## src/rtl/bcd_upcount_timer.sv

```systemverilog
// Multi-digit BCD count-up timer with an internal prescaler.
// Counts from zero up to a latched, digit-clamped limit, then holds and flags done.
module bcd_upcount_timer #(
  parameter int DIGITS   = 4,
  parameter int TICK_DIV = 50000000,
  parameter int PW       = 26
) (
  input  logic                clk,
  input  logic                rst,
  input  logic                start,
  input  logic                pause,
  input  logic                clear,
  input  logic [4*DIGITS-1:0] limit_bcd,
  output logic [4*DIGITS-1:0] count_bcd,
  output logic                running,
  output logic                done,
  output logic                done_pulse,
  output logic                tick
);

  localparam logic [1:0] S_IDLE  = 2'd0;
  localparam logic [1:0] S_RUN   = 2'd1;
  localparam logic [1:0] S_PAUSE = 2'd2;
  localparam logic [1:0] S_DONE  = 2'd3;

  localparam logic [PW-1:0] PRESC_LAST = PW'(TICK_DIV - 1);

  logic [1:0]          state;
  logic [1:0]          state_nx;
  logic [PW-1:0]       presc;
  logic [4*DIGITS-1:0] limit_q;
  logic [4*DIGITS-1:0] limit_clamped;
  logic [4*DIGITS-1:0] count_inc;
  logic                do_latch;
  logic                do_zero;
  logic                do_advance;
  logic                do_inc;
  logic                zero_entry;

  always_comb begin
    limit_clamped = '0;
    for (int i = 0; i < DIGITS; i++) begin
      limit_clamped[4*i +: 4] = (limit_bcd[4*i +: 4] > 4'd9) ? 4'd9 : limit_bcd[4*i +: 4];
    end
  end

  // Decimal carry ripples upward: a digit steps only when every lower digit is 9.
  always_comb begin
    logic carry;
    carry     = 1'b1;
    count_inc = count_bcd;
    for (int i = 0; i < DIGITS; i++) begin
      if (carry) begin
        count_inc[4*i +: 4] = (count_bcd[4*i +: 4] == 4'd9) ? 4'd0 : count_bcd[4*i +: 4] + 4'd1;
      end
      carry = carry && (count_bcd[4*i +: 4] == 4'd9);
    end
  end

  always_comb begin
    state_nx   = state;
    do_latch   = 1'b0;
    do_zero    = 1'b0;
    do_advance = 1'b0;
    do_inc     = 1'b0;
    zero_entry = 1'b0;
    if (clear) begin
      state_nx = S_IDLE;
      do_zero  = 1'b1;
    end else begin
      case (state)
        S_IDLE, S_DONE: begin
          if (start) begin
            state_nx = S_RUN;
            do_latch = 1'b1;
            do_zero  = 1'b1;
          end
        end
        S_RUN: begin
          if (pause) begin
            state_nx = S_PAUSE;
          end else if (limit_q == '0) begin
            state_nx   = S_DONE;
            zero_entry = 1'b1;
          end else begin
            do_advance = 1'b1;
            if (presc == PRESC_LAST) begin
              do_inc = 1'b1;
              if (count_inc == limit_q) state_nx = S_DONE;
            end
          end
        end
        S_PAUSE: begin
          if (start) state_nx = S_RUN;
        end
        default: state_nx = S_IDLE;
      endcase
    end
  end

  // done lags the terminal count by one cycle; a zero limit has no count change, so it flags at once.
  always_ff @(posedge clk) begin
    if (!rst) begin
      state      <= S_IDLE;
      presc      <= '0;
      count_bcd  <= '0;
      limit_q    <= '0;
      tick       <= 1'b0;
      running    <= 1'b0;
      done       <= 1'b0;
      done_pulse <= 1'b0;
    end else begin
      state   <= state_nx;
      tick    <= do_inc;
      running <= (state_nx == S_RUN);
      if (do_latch) limit_q <= limit_clamped;
      if (do_zero) begin
        presc     <= '0;
        count_bcd <= '0;
      end else if (do_advance) begin
        presc <= do_inc ? '0 : presc + PW'(1);
        if (do_inc) count_bcd <= count_inc;
      end
      if (state == S_DONE && state_nx == S_DONE) begin
        done       <= 1'b1;
        done_pulse <= !done;
      end else if (zero_entry) begin
        done       <= 1'b1;
        done_pulse <= 1'b1;
      end else begin
        done       <= 1'b0;
        done_pulse <= 1'b0;
      end
    end
  end

endmodule

```

## config.mk

```make
export PLATFORM = ihp-sg13g2
export DESIGN_NAME = bcd_upcount_timer
export DESIGN_NICKNAME = d
export VERILOG_FILES = /design/src/rtl/bcd_upcount_timer.sv
export SDC_FILE = /design/constraint.sdc
export NUM_CORES = 1
export LEC_CHECK = 0
export BUFFER_PORTS_ARGS = -buffer_cell sg13g2_buf_2
export CORE_UTILIZATION = 40
export DETAILED_ROUTE_END_ITERATION = 6
export SLEW_MARGIN = 10
export SYNTH_ARGS = -nofsm -noshare
export SYNTH_HDL_FRONTEND = slang
export SYNTH_SLANG_ARGS = --single-unit
```

## constraint.sdc

```tcl
create_clock -name clk -period 1.8 [get_ports clk]
set_clock_uncertainty 0.15 [all_clocks]
set_input_delay 0.36 -clock clk [delete_from_list [all_inputs] [get_ports clk]]
set_output_delay 0.36 -clock clk [all_outputs]
set_load 0.005 [all_outputs]
```

==> results of run 1 <==
## metrics by stage
stage / total power (uW) / cells / util / hold slack (ns) / TNS (ns)
after detailed placement: 2118 / 609 / 0.4595 / 0.1494 / 0
after CTS: 3193 / 626 / 0.4813 / 0.07787 / 0
after global routing: 3289 / 628 / 0.4830 / 0.05606 / -0.006247
after floorplan: 2069 / 562 / - / 0.1236 / 0
after global placement: 2115 / 609 / 0.4595 / 0.1393 / 0
final: 3164 / 628 / 0.4830 / 0.09862 / 0
## state kept, by name (all words and copies together) (netlist names)
| register | cells |
|---|---|
| done | 1 |
| limit_q | 16 |
| done_pulse | 1 |
| presc | 26 |
| state | 2 |
| count_bcd | 16 |
| running | 1 |
| tick | 1 |
## metal layers
metal,wire length (microns),share of wire
Metal5,0,0
Metal4,253,0.018
Metal3,6278,0.46
Metal2,7185,0.52
## cells in the mapped netlist, types with 3 or more instances
cell / number / share of area
and4_1: 7 / 0.014
nand4_1: 14 / 0.020
a221oi_1: 11 / 0.021
nor2_1: 45 / 0.044
nand3b_1: 5 / 0.0085
nand2b_2: 3 / 0.0059
nand2_1: 26 / 0.025
mux2_1: 6 / 0.015
and2_1: 17 / 0.021
buf_2: 11 / 0.013
nor4_2: 3 / 0.0088
a21oi_1: 38 / 0.046
and3_1: 5 / 0.0085
or3_1: 5 / 0.0085
nor3_1: 26 / 0.032
or2_1: 5 / 0.0061
nor3_2: 3 / 0.0066
nor4_1: 8 / 0.012
xor2_1: 24 / 0.047
dfrbpq_1: 64 / 0.42
nor2b_1: 29 / 0.035
o21ai_1: 29 / 0.035
xnor2_1: 19 / 0.037
buf_4: 3 / 0.0059
nand2_2: 3 / 0.0044
nand2b_1: 10 / 0.012
a21o_1: 4 / 0.0068
inv_1: 27 / 0.020
buf_1: 25 / 0.024
nand3_1: 15 / 0.018
## area by class of cell
cell class | count | area share
clock buffer | 17 | 0.04515
inverter | 27 | 0.01693
multi-input combinational | 367 | 0.4394
sequential | 64 | 0.3612
tie | 64 | 0.05351
timing repair buffer | 89 | 0.08382
## logic make-up after synthesis
kind of cell	share of synthesized area
AO/OA/AOI/OAI	0.1129
XOR/XNOR	0.08392
buffers and inverters	0.06660
flip-flops	0.4216
multiplexers	0.01464
other	0.0009759
AND/OR/NAND/NOR	0.2993
## worst max-delay path: stages (launching register included)
cell	delay, ns
dfrbpq_1	0.23
and4_2	0.23
nand4_1	0.14
or3_2	0.24
a221oi_1	0.12
nand4_1	0.13
buf_2	0.12
nor4_2	0.18
nor2_1	0.06
## how the worst min path moves through the flow
stage | endpoint | slack, ns
finish | limit_q[2] | 0.1
CTS | state[0] | 0.08
global placement | presc[13] | 0.14
global route | limit_q[10] | 0.06
floorplan | presc[13] | 0.12
detailed placement | presc[13] | 0.15
## power groups by stage
stage / logic (uW) / clock network (uW) / registers [uW]
finish: 144 / 1060 / 1960
global route: 164 / 1170 / 1960
CTS: 141 / 1090 / 1960
detailed placement: 141 / 0 / 1980
global placement: 138 / 0 / 1980
floorplan: 98.1 / 0 / 1970
## cells in the final DEF (no fill, tap or decap)
| cell type | n |
|---|---|
| nor2_1 | 45 |
| tiehi | 64 |
| nor2b_1 | 29 |
| and3_1 | 5 |
| buf_8 | 16 |
| buf_4 | 1 |
| or4_1 | 2 |
| or3_2 | 1 |
| nor2_2 | 2 |
| nand3_1 | 15 |
| and2_1 | 17 |
| nor3_2 | 3 |
| nor2b_2 | 1 |
| nand2b_2 | 3 |
| buf_2 | 45 |
| a21oi_1 | 38 |
| o21ai_1 | 29 |
| nand4_1 | 14 |
| nand3b_1 | 5 |
| and4_2 | 1 |
| or2_1 | 5 |
| a22oi_1 | 2 |
| inv_1 | 27 |
| or3_1 | 4 |
| dfrbpq_1 | 64 |
| buf_1 | 44 |
| and4_1 | 6 |
| a21o_1 | 4 |
| nand2_1 | 26 |
| nand2_2 | 3 |
| xor2_1 | 24 |
| nor3_1 | 26 |
| mux2_1 | 6 |
| xnor2_1 | 19 |
| nand2b_1 | 10 |
| a221oi_1 | 11 |
| nor4_2 | 4 |
| nor4_1 | 7 |
## timing repair
item | CTS | global route
setup buffers | 0 | 2
gates resized for setup | 0 | 3
endpoints found under the setup margin | 0 | 10
==> run metrics, run 1 <==
DIE WIDTH=about 170 microns; Worst slew margin=0.8549; first-pass GRT wire length=22580 microns; row count=35; Max Clk Rate=between 500 and 600 MHz; Routed WL per cell=21.84 microns; overall routed net length=about 14000 microns; r2r worst-path depth=8; CTS Sinks=64; max-fanout violation count=1; CP Data Required Time=1.86 ns; HPWL after DPL=about 11000 microns; Sw Ratio=0.1551; crit path capture=running; initial antenna violation count=0; RR Startpoint=presc[0]; Peak VDD IR=9869 uV; DRT Pass-1 Iters=4; Hold WC Path Type=primary input to flop; crit-path max FO=6; number of buffers created by CTS=17; total of max-cap violations=0; detailed router's first-iteration violation count=217; GRT Overall Usage=0.06789; Setup CP Type=flop to flop; Ys Warns=1; H-tree levels=4; Mean Syn Cell Area=14.90 sq um; antenna diode instance count=0; # Taps=0; Pleak=0.6136 uW; Cells after Synth=roughly 500; CP Launch Type=flop; grt Metal2 use=0.1683; sequential area share after synthesis=0.4216; area grow syn2layout=16.71%; Place WS=0.01426 ns; crit path from=presc[0]; num ports=between 40 and 50; Max Slew Vio Count=0; Final Hold Viols=0; area of the core=17970 sq um; Most used DFF post-synth=dfrbpq_1; Most Crowded Layer GR=Metal2; Clk pwr share=0.336; post-route ant nets=0; flop-to-flop setup slack=0.08 ns; hold_sp=limit_bcd[3]; hold depth=4; vias per cell=5.710; DRC viols=0; Final WS setup=0.08019 ns; number of setup violations in the final report=0; total number of vias=3586; final instance area=8680 sq um; multi-input logic area=between 3000 and 4000 sq um; GP Congestion=roughly 0.49; Die Area=a little under 30000 sq um; arrival time worst endpoint=1.78 ns; post-synthesis register bit count=64; Clock transition at path regs=0.03 ns; switching power=490.6 uW; pin count of the biggest net entering global routing=17; CTS tree=built; GR Util Metal4=0; Crit Reg-Reg Endpoint=running; grt total ovfl=0; post-synthesis cell area=7437 sq um; CTS Hold Bufs=0; fillcell total=1079; input/output buffers=40; share of layout cells above drive strength 1=0.1274; Die Y=171.4 microns; dpl cell area=approximately 8300 sq um; Reg power frac=0.619; final worst path period share=0.9555; Clk Latency, worst-skew pair=0.33 ns; number of global-route vias before repair=3656; Max Buffers Root-to-Sink=2; Metal3 usage in global routing=0.1092; Period minus WS final=1.720 ns; combinational power share=0.046; CP Capture Type=flop; failing checks=fanout limit; Power Dens Cells=364.6 nW/um^2; CTS root buffer=buf_4; Initial Util=0.4138; Layout Nets=~650; Cell Int Power=between 2000 and 3000 uW; register cell area after layout=3135 sq um; Synth cell types=36; outcome=finished, violations left; Slew @ Worst Pin=0.3639 ns
(Power assumes the default switching activity.)
==> inputs of run 2 (changes only) <==
--- a/config.mk
+++ b/config.mk
@@ -8,7 +8,9 @@
 export BUFFER_PORTS_ARGS = -buffer_cell sg13g2_buf_2
 export CORE_UTILIZATION = 40
 export DETAILED_ROUTE_END_ITERATION = 6
+export SETUP_SLACK_MARGIN = 0.1
 export SLEW_MARGIN = 10
 export SYNTH_ARGS = -nofsm -noshare
 export SYNTH_HDL_FRONTEND = slang
 export SYNTH_SLANG_ARGS = --single-unit
+export TNS_END_PERCENT = 30
==> constraint.sdc (replaced) <==
create_clock -name clk -period 2 [get_ports clk]
set_clock_uncertainty 0.15 [all_clocks]
set_input_delay 0.4 -clock clk [delete_from_list [all_inputs] [get_ports clk]]
set_output_delay 0.4 -clock clk [all_outputs]
set_load 0.005 [all_outputs]
==> run 2 against run 1 <==
The flow still finishes with violations (fanout limit); via count shrank 1.7%; combinational power shrank 8%; register-to-register slack gained 0.15 ns; first-iteration DRC count shrank 12%; cell area shrank 1.2%; sequential power shrank 10%; critical path type unchanged.
==> run metrics, run 2 (synthesis results as in run 1) <==
outcome=finished, violations left; failing checks=fanout limit; Slew @ Worst Pin=0.3801 ns; CTS tree=built; Metal3 WL post-DR=5897 microns; Worst slew margin=0.8484; CP Capture Type=flop; grt Metal2 use=0.1624; detailed router's first-iteration violation count=191; Peak VDD IR=13030 uV; most frequent cells in the layout=dfrbpq_1, tiehi, nor2_1, buf_2, a21oi_1; post-route ant nets=0; Final Hold Viols=0; WL Metal4=293 microns; Max Slew Vio Count=0; Top reg by flops=presc; Pleak=0.6123 uW; total of max-cap violations=0; Layout Nets=637; vias per cell=5.741; crit-path max FO=6; CP max stage delay=about 0.25 ns; first-pass GRT wire length=21770 microns; Max Clk Rate=between 500 and 600 MHz; Slowest cell on crit path=and4_1; CP Cell Sequence=and4_1 -> nand4_1 -> or3_1 -> a221oi_1 -> nand4_1 -> buf_2 -> nor4_2 -> a21o_1; HPWL after DPL=10440 microns; Clk Latency, worst-skew pair=0.33 ns; DRC viols=0; H-tree levels=4; flip-flop count of the largest register after layout=26; overall routed net length=roughly 13000 microns; CP Launch Type=flop; final worst path period share=0.8835; area grow syn2layout=15.27%; GRT Overall Usage=0.06475; Setup CP Type=flop to flop; Die Area=29360 sq um; CP Data Required Time=2.07 ns; Final Util=0.4770; DIE WIDTH=171.4 microns; total number of vias=3525; CTS Sinks=64; total power=between 2000 and 3000 uW; Power Dens Cells=around 330 nW/um^2; # Taps=0; initial antenna violation count=0; GR Util Metal4=0; crit path from=presc[1]; row count=35; unrepaired setup endpoints after global routing=false; hold_sp=limit_bcd[7]; leading registers by flop count=presc (26), count_bcd (16), limit_q (16); num ports=41; RR Startpoint=presc[1]; grt total ovfl=0; setup TNS=0 ns; CTS root buffer=buf_4; fillcell total=approximately 1100; CP Buf/Inv Count=1; Initial Util=0.4138; number of buffers created by CTS=17; share of layout cells above drive strength 1=0.1254; Metal3 usage in global routing=0.1027; max-fanout violation count=1; arrival time worst endpoint=1.83 ns; DRT Pass-1 Iters=4; cell mode on critical path=nand4_1; Clock transition at path regs=0.03 ns; Most Crowded Layer GR=Metal2; GP Congestion=roughly 0.49; number of setup violations in the final report=0; Hold WC Path Type=primary input to flop; Period minus WS final=1.767 ns; delay-heaviest family, CP=simple AND/OR/NAND/NOR gates; area of the core=17970 sq um; antenna diode instance count=0; input/output buffers=40; number of global-route vias before repair=3562; Die Y=171.4 microns; Max Buffers Root-to-Sink=2; Metal2 wire length=slightly above 7000 microns; pin count of the biggest net entering global routing=17; Routed WL per cell=~22 microns
run 2: cell count changes in the layout (fill, tap and decap cells not counted):
cell | before | now
buf_2 | 45 | 43
or3_1 | 4 | 5
buf_1 | 44 | 32
or3_2 | 1 | 0
run 2: tightest hold or removal path, stage by stage:
cell	delay [ns]
buf_2	0.07
nor3_1	0.04
a21oi_1	0.04
nor2b_1	0.03
run 2: path summary, 6_finish.rpt:
kind	endpoint	slack, ns	cells past startpoint
max	state[1]	0.23	8
min	limit_q[5]	0.13	4
max reg2reg	state[1]	0.23	8
min reg2reg	presc[13]	0.15	2
run 2: layout make-up:
type | instances | area (sq um) | area share
timing repair buffer | 75 | 622.3 | 0.07259
tie | 64 | 464.5 | 0.05418
inverter | 27 | 147.0 | 0.01714
multi-input combinational | 367 | 3812 | 0.4447
sequential | 64 | 3135 | 0.3657
clock buffer | 17 | 391.9 | 0.04571
run 2: routing by layer:
layer,up-vias,part of all wire
Metal2,1556,0.54
Metal5,-,0
Metal4,0,0.022
Metal1,1913,-
Metal3,56,0.44
run 2: where the power goes:
| group | switching, uW | internal [uW] |
|---|---|---|
| clock network | 352 | 602 |
| registers | 10.3 | 1750 |
| logic | 77.8 | 54.1 |
run 2: what timing repair did:
item,4_1_cts,5_1_grt
resized for setup,0,2
setup buffers,0,1
hold buffers,0,0
endpoints found under the setup margin,0,2
run 2: metrics by stage:
stage | std cells | setup WS, ns | instance area, sq um | hold slack (ns)
final | 614 | 0.2330 | 8573 | 0.1341
after global placement | 596 | 0.1947 | 8159 | 0.1420
after CTS | 613 | 0.1240 | 8551 | 0.1197
after detailed placement | 596 | 0.1310 | 8159 | 0.1422
after global routing | 614 | 0.1109 | 8573 | 0.1033
after floorplan | 562 | 0.3268 | 7894 | 0.1236
==> inputs of run 3 (changes only) <==
==> constraint.sdc (replaced) <==
create_clock -name clk -period 1.83 [get_ports clk]
set_clock_uncertainty 0.15 [all_clocks]
set_input_delay 0.366 -clock clk [delete_from_list [all_inputs] [get_ports clk]]
set_output_delay 0.366 -clock clk [all_outputs]
set_load 0.005 [all_outputs]
==> run 3 against run 2 <==
The run still ends with fanout limit unresolved; critical path depth rose by 1; final cell count rose by 4.9%; via count rose by 3.6%; combinational power rose by 8%; register-to-register slack got worse by 0.07 ns; power rose by 9.3%; first-iteration DRC count rose by 50%; fmax rose by 5.8%; die area did not move; global-route usage rose by 0.34 points; critical path type unchanged.
==> run metrics, run 3 (synthesis results as in run 1) <==
final worst path period share=0.9126; arrival time worst endpoint=1.72 ns; Die Y=171.4 microns; Clk Latency, worst-skew pair=0.33 ns; setup TNS=0 ns; failing checks=fanout limit; CP Launch Type=flop; Period minus WS final=1.670 ns; Hold WC Path Type=primary input to flop; CP Data Required Time=1.88 ns; Routed WL per cell=21.80 microns; Clock transition at path regs=0.03 ns; commonest non-fill, non-tap cell in the layout=tiehi; Layout Nets=667; DRT Pass-1 Iters=4; Final Util=0.4920; overall routed net length=14040 microns; hold_sp=limit_bcd[11]; H-tree levels=4; crit-path max FO=7; CTS root buffer=buf_4; max-fanout violation count=1; GRT Overall Usage=0.06817; Max Slew Vio Count=0; placed cell count=608; Top reg by flops=presc; first-pass GRT wire length=~23000 microns; pin count of the biggest net entering global routing=17; RR Startpoint=presc[1]; GP Congestion=0.4932; Top Metal Used=Metal4; grt total ovfl=0; Initial Util=0.4138; Power Dens Cells=352.0 nW/um^2; number of buffers created by CTS=17; CTS Sinks=64; CP Capture Type=flop; leading registers by flop count=presc (26), count_bcd (16), limit_q (16); Max Buffers Root-to-Sink=2; Layout Cells excl Fill=644; detailed router's first-iteration violation count=286; outcome=finished, violations left; vias per cell=about 5.7; total of max-cap violations=0; Peak VDD IR=7348 uV; flip-flop count of the largest register after layout=26; num ports=41; area grow syn2layout=18.88%; Die Area=29360 sq um; share of layout cells above drive strength 1=0.1366; antenna diode instance count=0; CTS tree=built; crit path from=presc[1]; total number of vias=3651; area of the core=17970 sq um; unrepaired setup endpoints after global routing=true; number of setup violations in the final report=0; input/output buffers=40; final hold slack=0.1067 ns; row count=35; # Taps=0; most frequent cells in the layout=tiehi, dfrbpq_1, buf_1, nor2_1, buf_2; HPWL after DPL=between 10000 and 15000 microns; Setup CP Type=flop to flop; Slew @ Worst Pin=0.2471 ns; DRC viols=0; Metal3 WL post-DR=6221 microns; Worst slew margin=0.9014; Metal2 wire length=7381 microns; Pleak=0.5997 uW; WL Metal4=between 400 and 500 microns; DIE WIDTH=171.4 microns; post-route ant nets=0; Max Clk Rate=between 500 and 600 MHz; number of global-route vias before repair=roughly 3600; Final Hold Viols=0; initial antenna violation count=0
## run 3: metrics by stage
stage | area, sq um | power [uW] | setup WS, ns
after floorplan | 7894 | 2035 | 0.1908
after global placement | 8252 | 2082 | 0.06720
after detailed placement | 8252 | 2085 | 0.01347
after CTS | 8653 | 3142 | 0.07892
after global routing | 8842 | 3222 | 0.07115
final | 8842 | 3112 | 0.1600
## run 3: report_power, final
group	switching, uW	total, uW	internal [uW]
Combinational	83.6	143	59.7
Clock	386	1040	657
Sequential	11.7	1930	1910
Total	481	3110	2630
## run 3: worst paths after layout
path	to	slack [ns]	depth (start not counted)
worst max-delay path	count_bcd[6]	0.16	9
worst min-delay path	limit_q[10]	0.11	4
worst max register to register	count_bcd[6]	0.16	9
worst min register to register	presc[13]	0.15	2
## run 3: repair_timing
action,CTS,global route
gates cloned,0,0
setup buffers,1,18
resized for setup,0,10
pin swaps,1,12
hold buffers,0,0
endpoints found under the setup margin,6,26
## run 3: routing by layer
layer / GRT usage / up-vias
Metal1: - / 1978
Metal2: 0.1719 / 1593
Metal4: 0.0004658 / 0
Metal5: 0 / -
Metal3: 0.1070 / 80
## run 3: worst max-delay path, cell delays in order, from the launching register on
cell	delay (ns)
dfrbpq_1	0.22
and4_2	0.22
nand4_1	0.12
or3_2	0.25
buf_1	0.10
nor2_2	0.07
buf_4	0.13
nand3_1	0.11
xor2_1	0.12
nor2_1	0.06
## run 3: cell type report
cell class / instances / area, sq um
sequential: 64 / 3139
inverter: 27 / 147.0
clock buffer: 17 / 391.9
multi-input combinational: 367 / 3817
fill: 1096 / 9130
timing repair buffer: 105 / 881.8
tie: 64 / 464.5
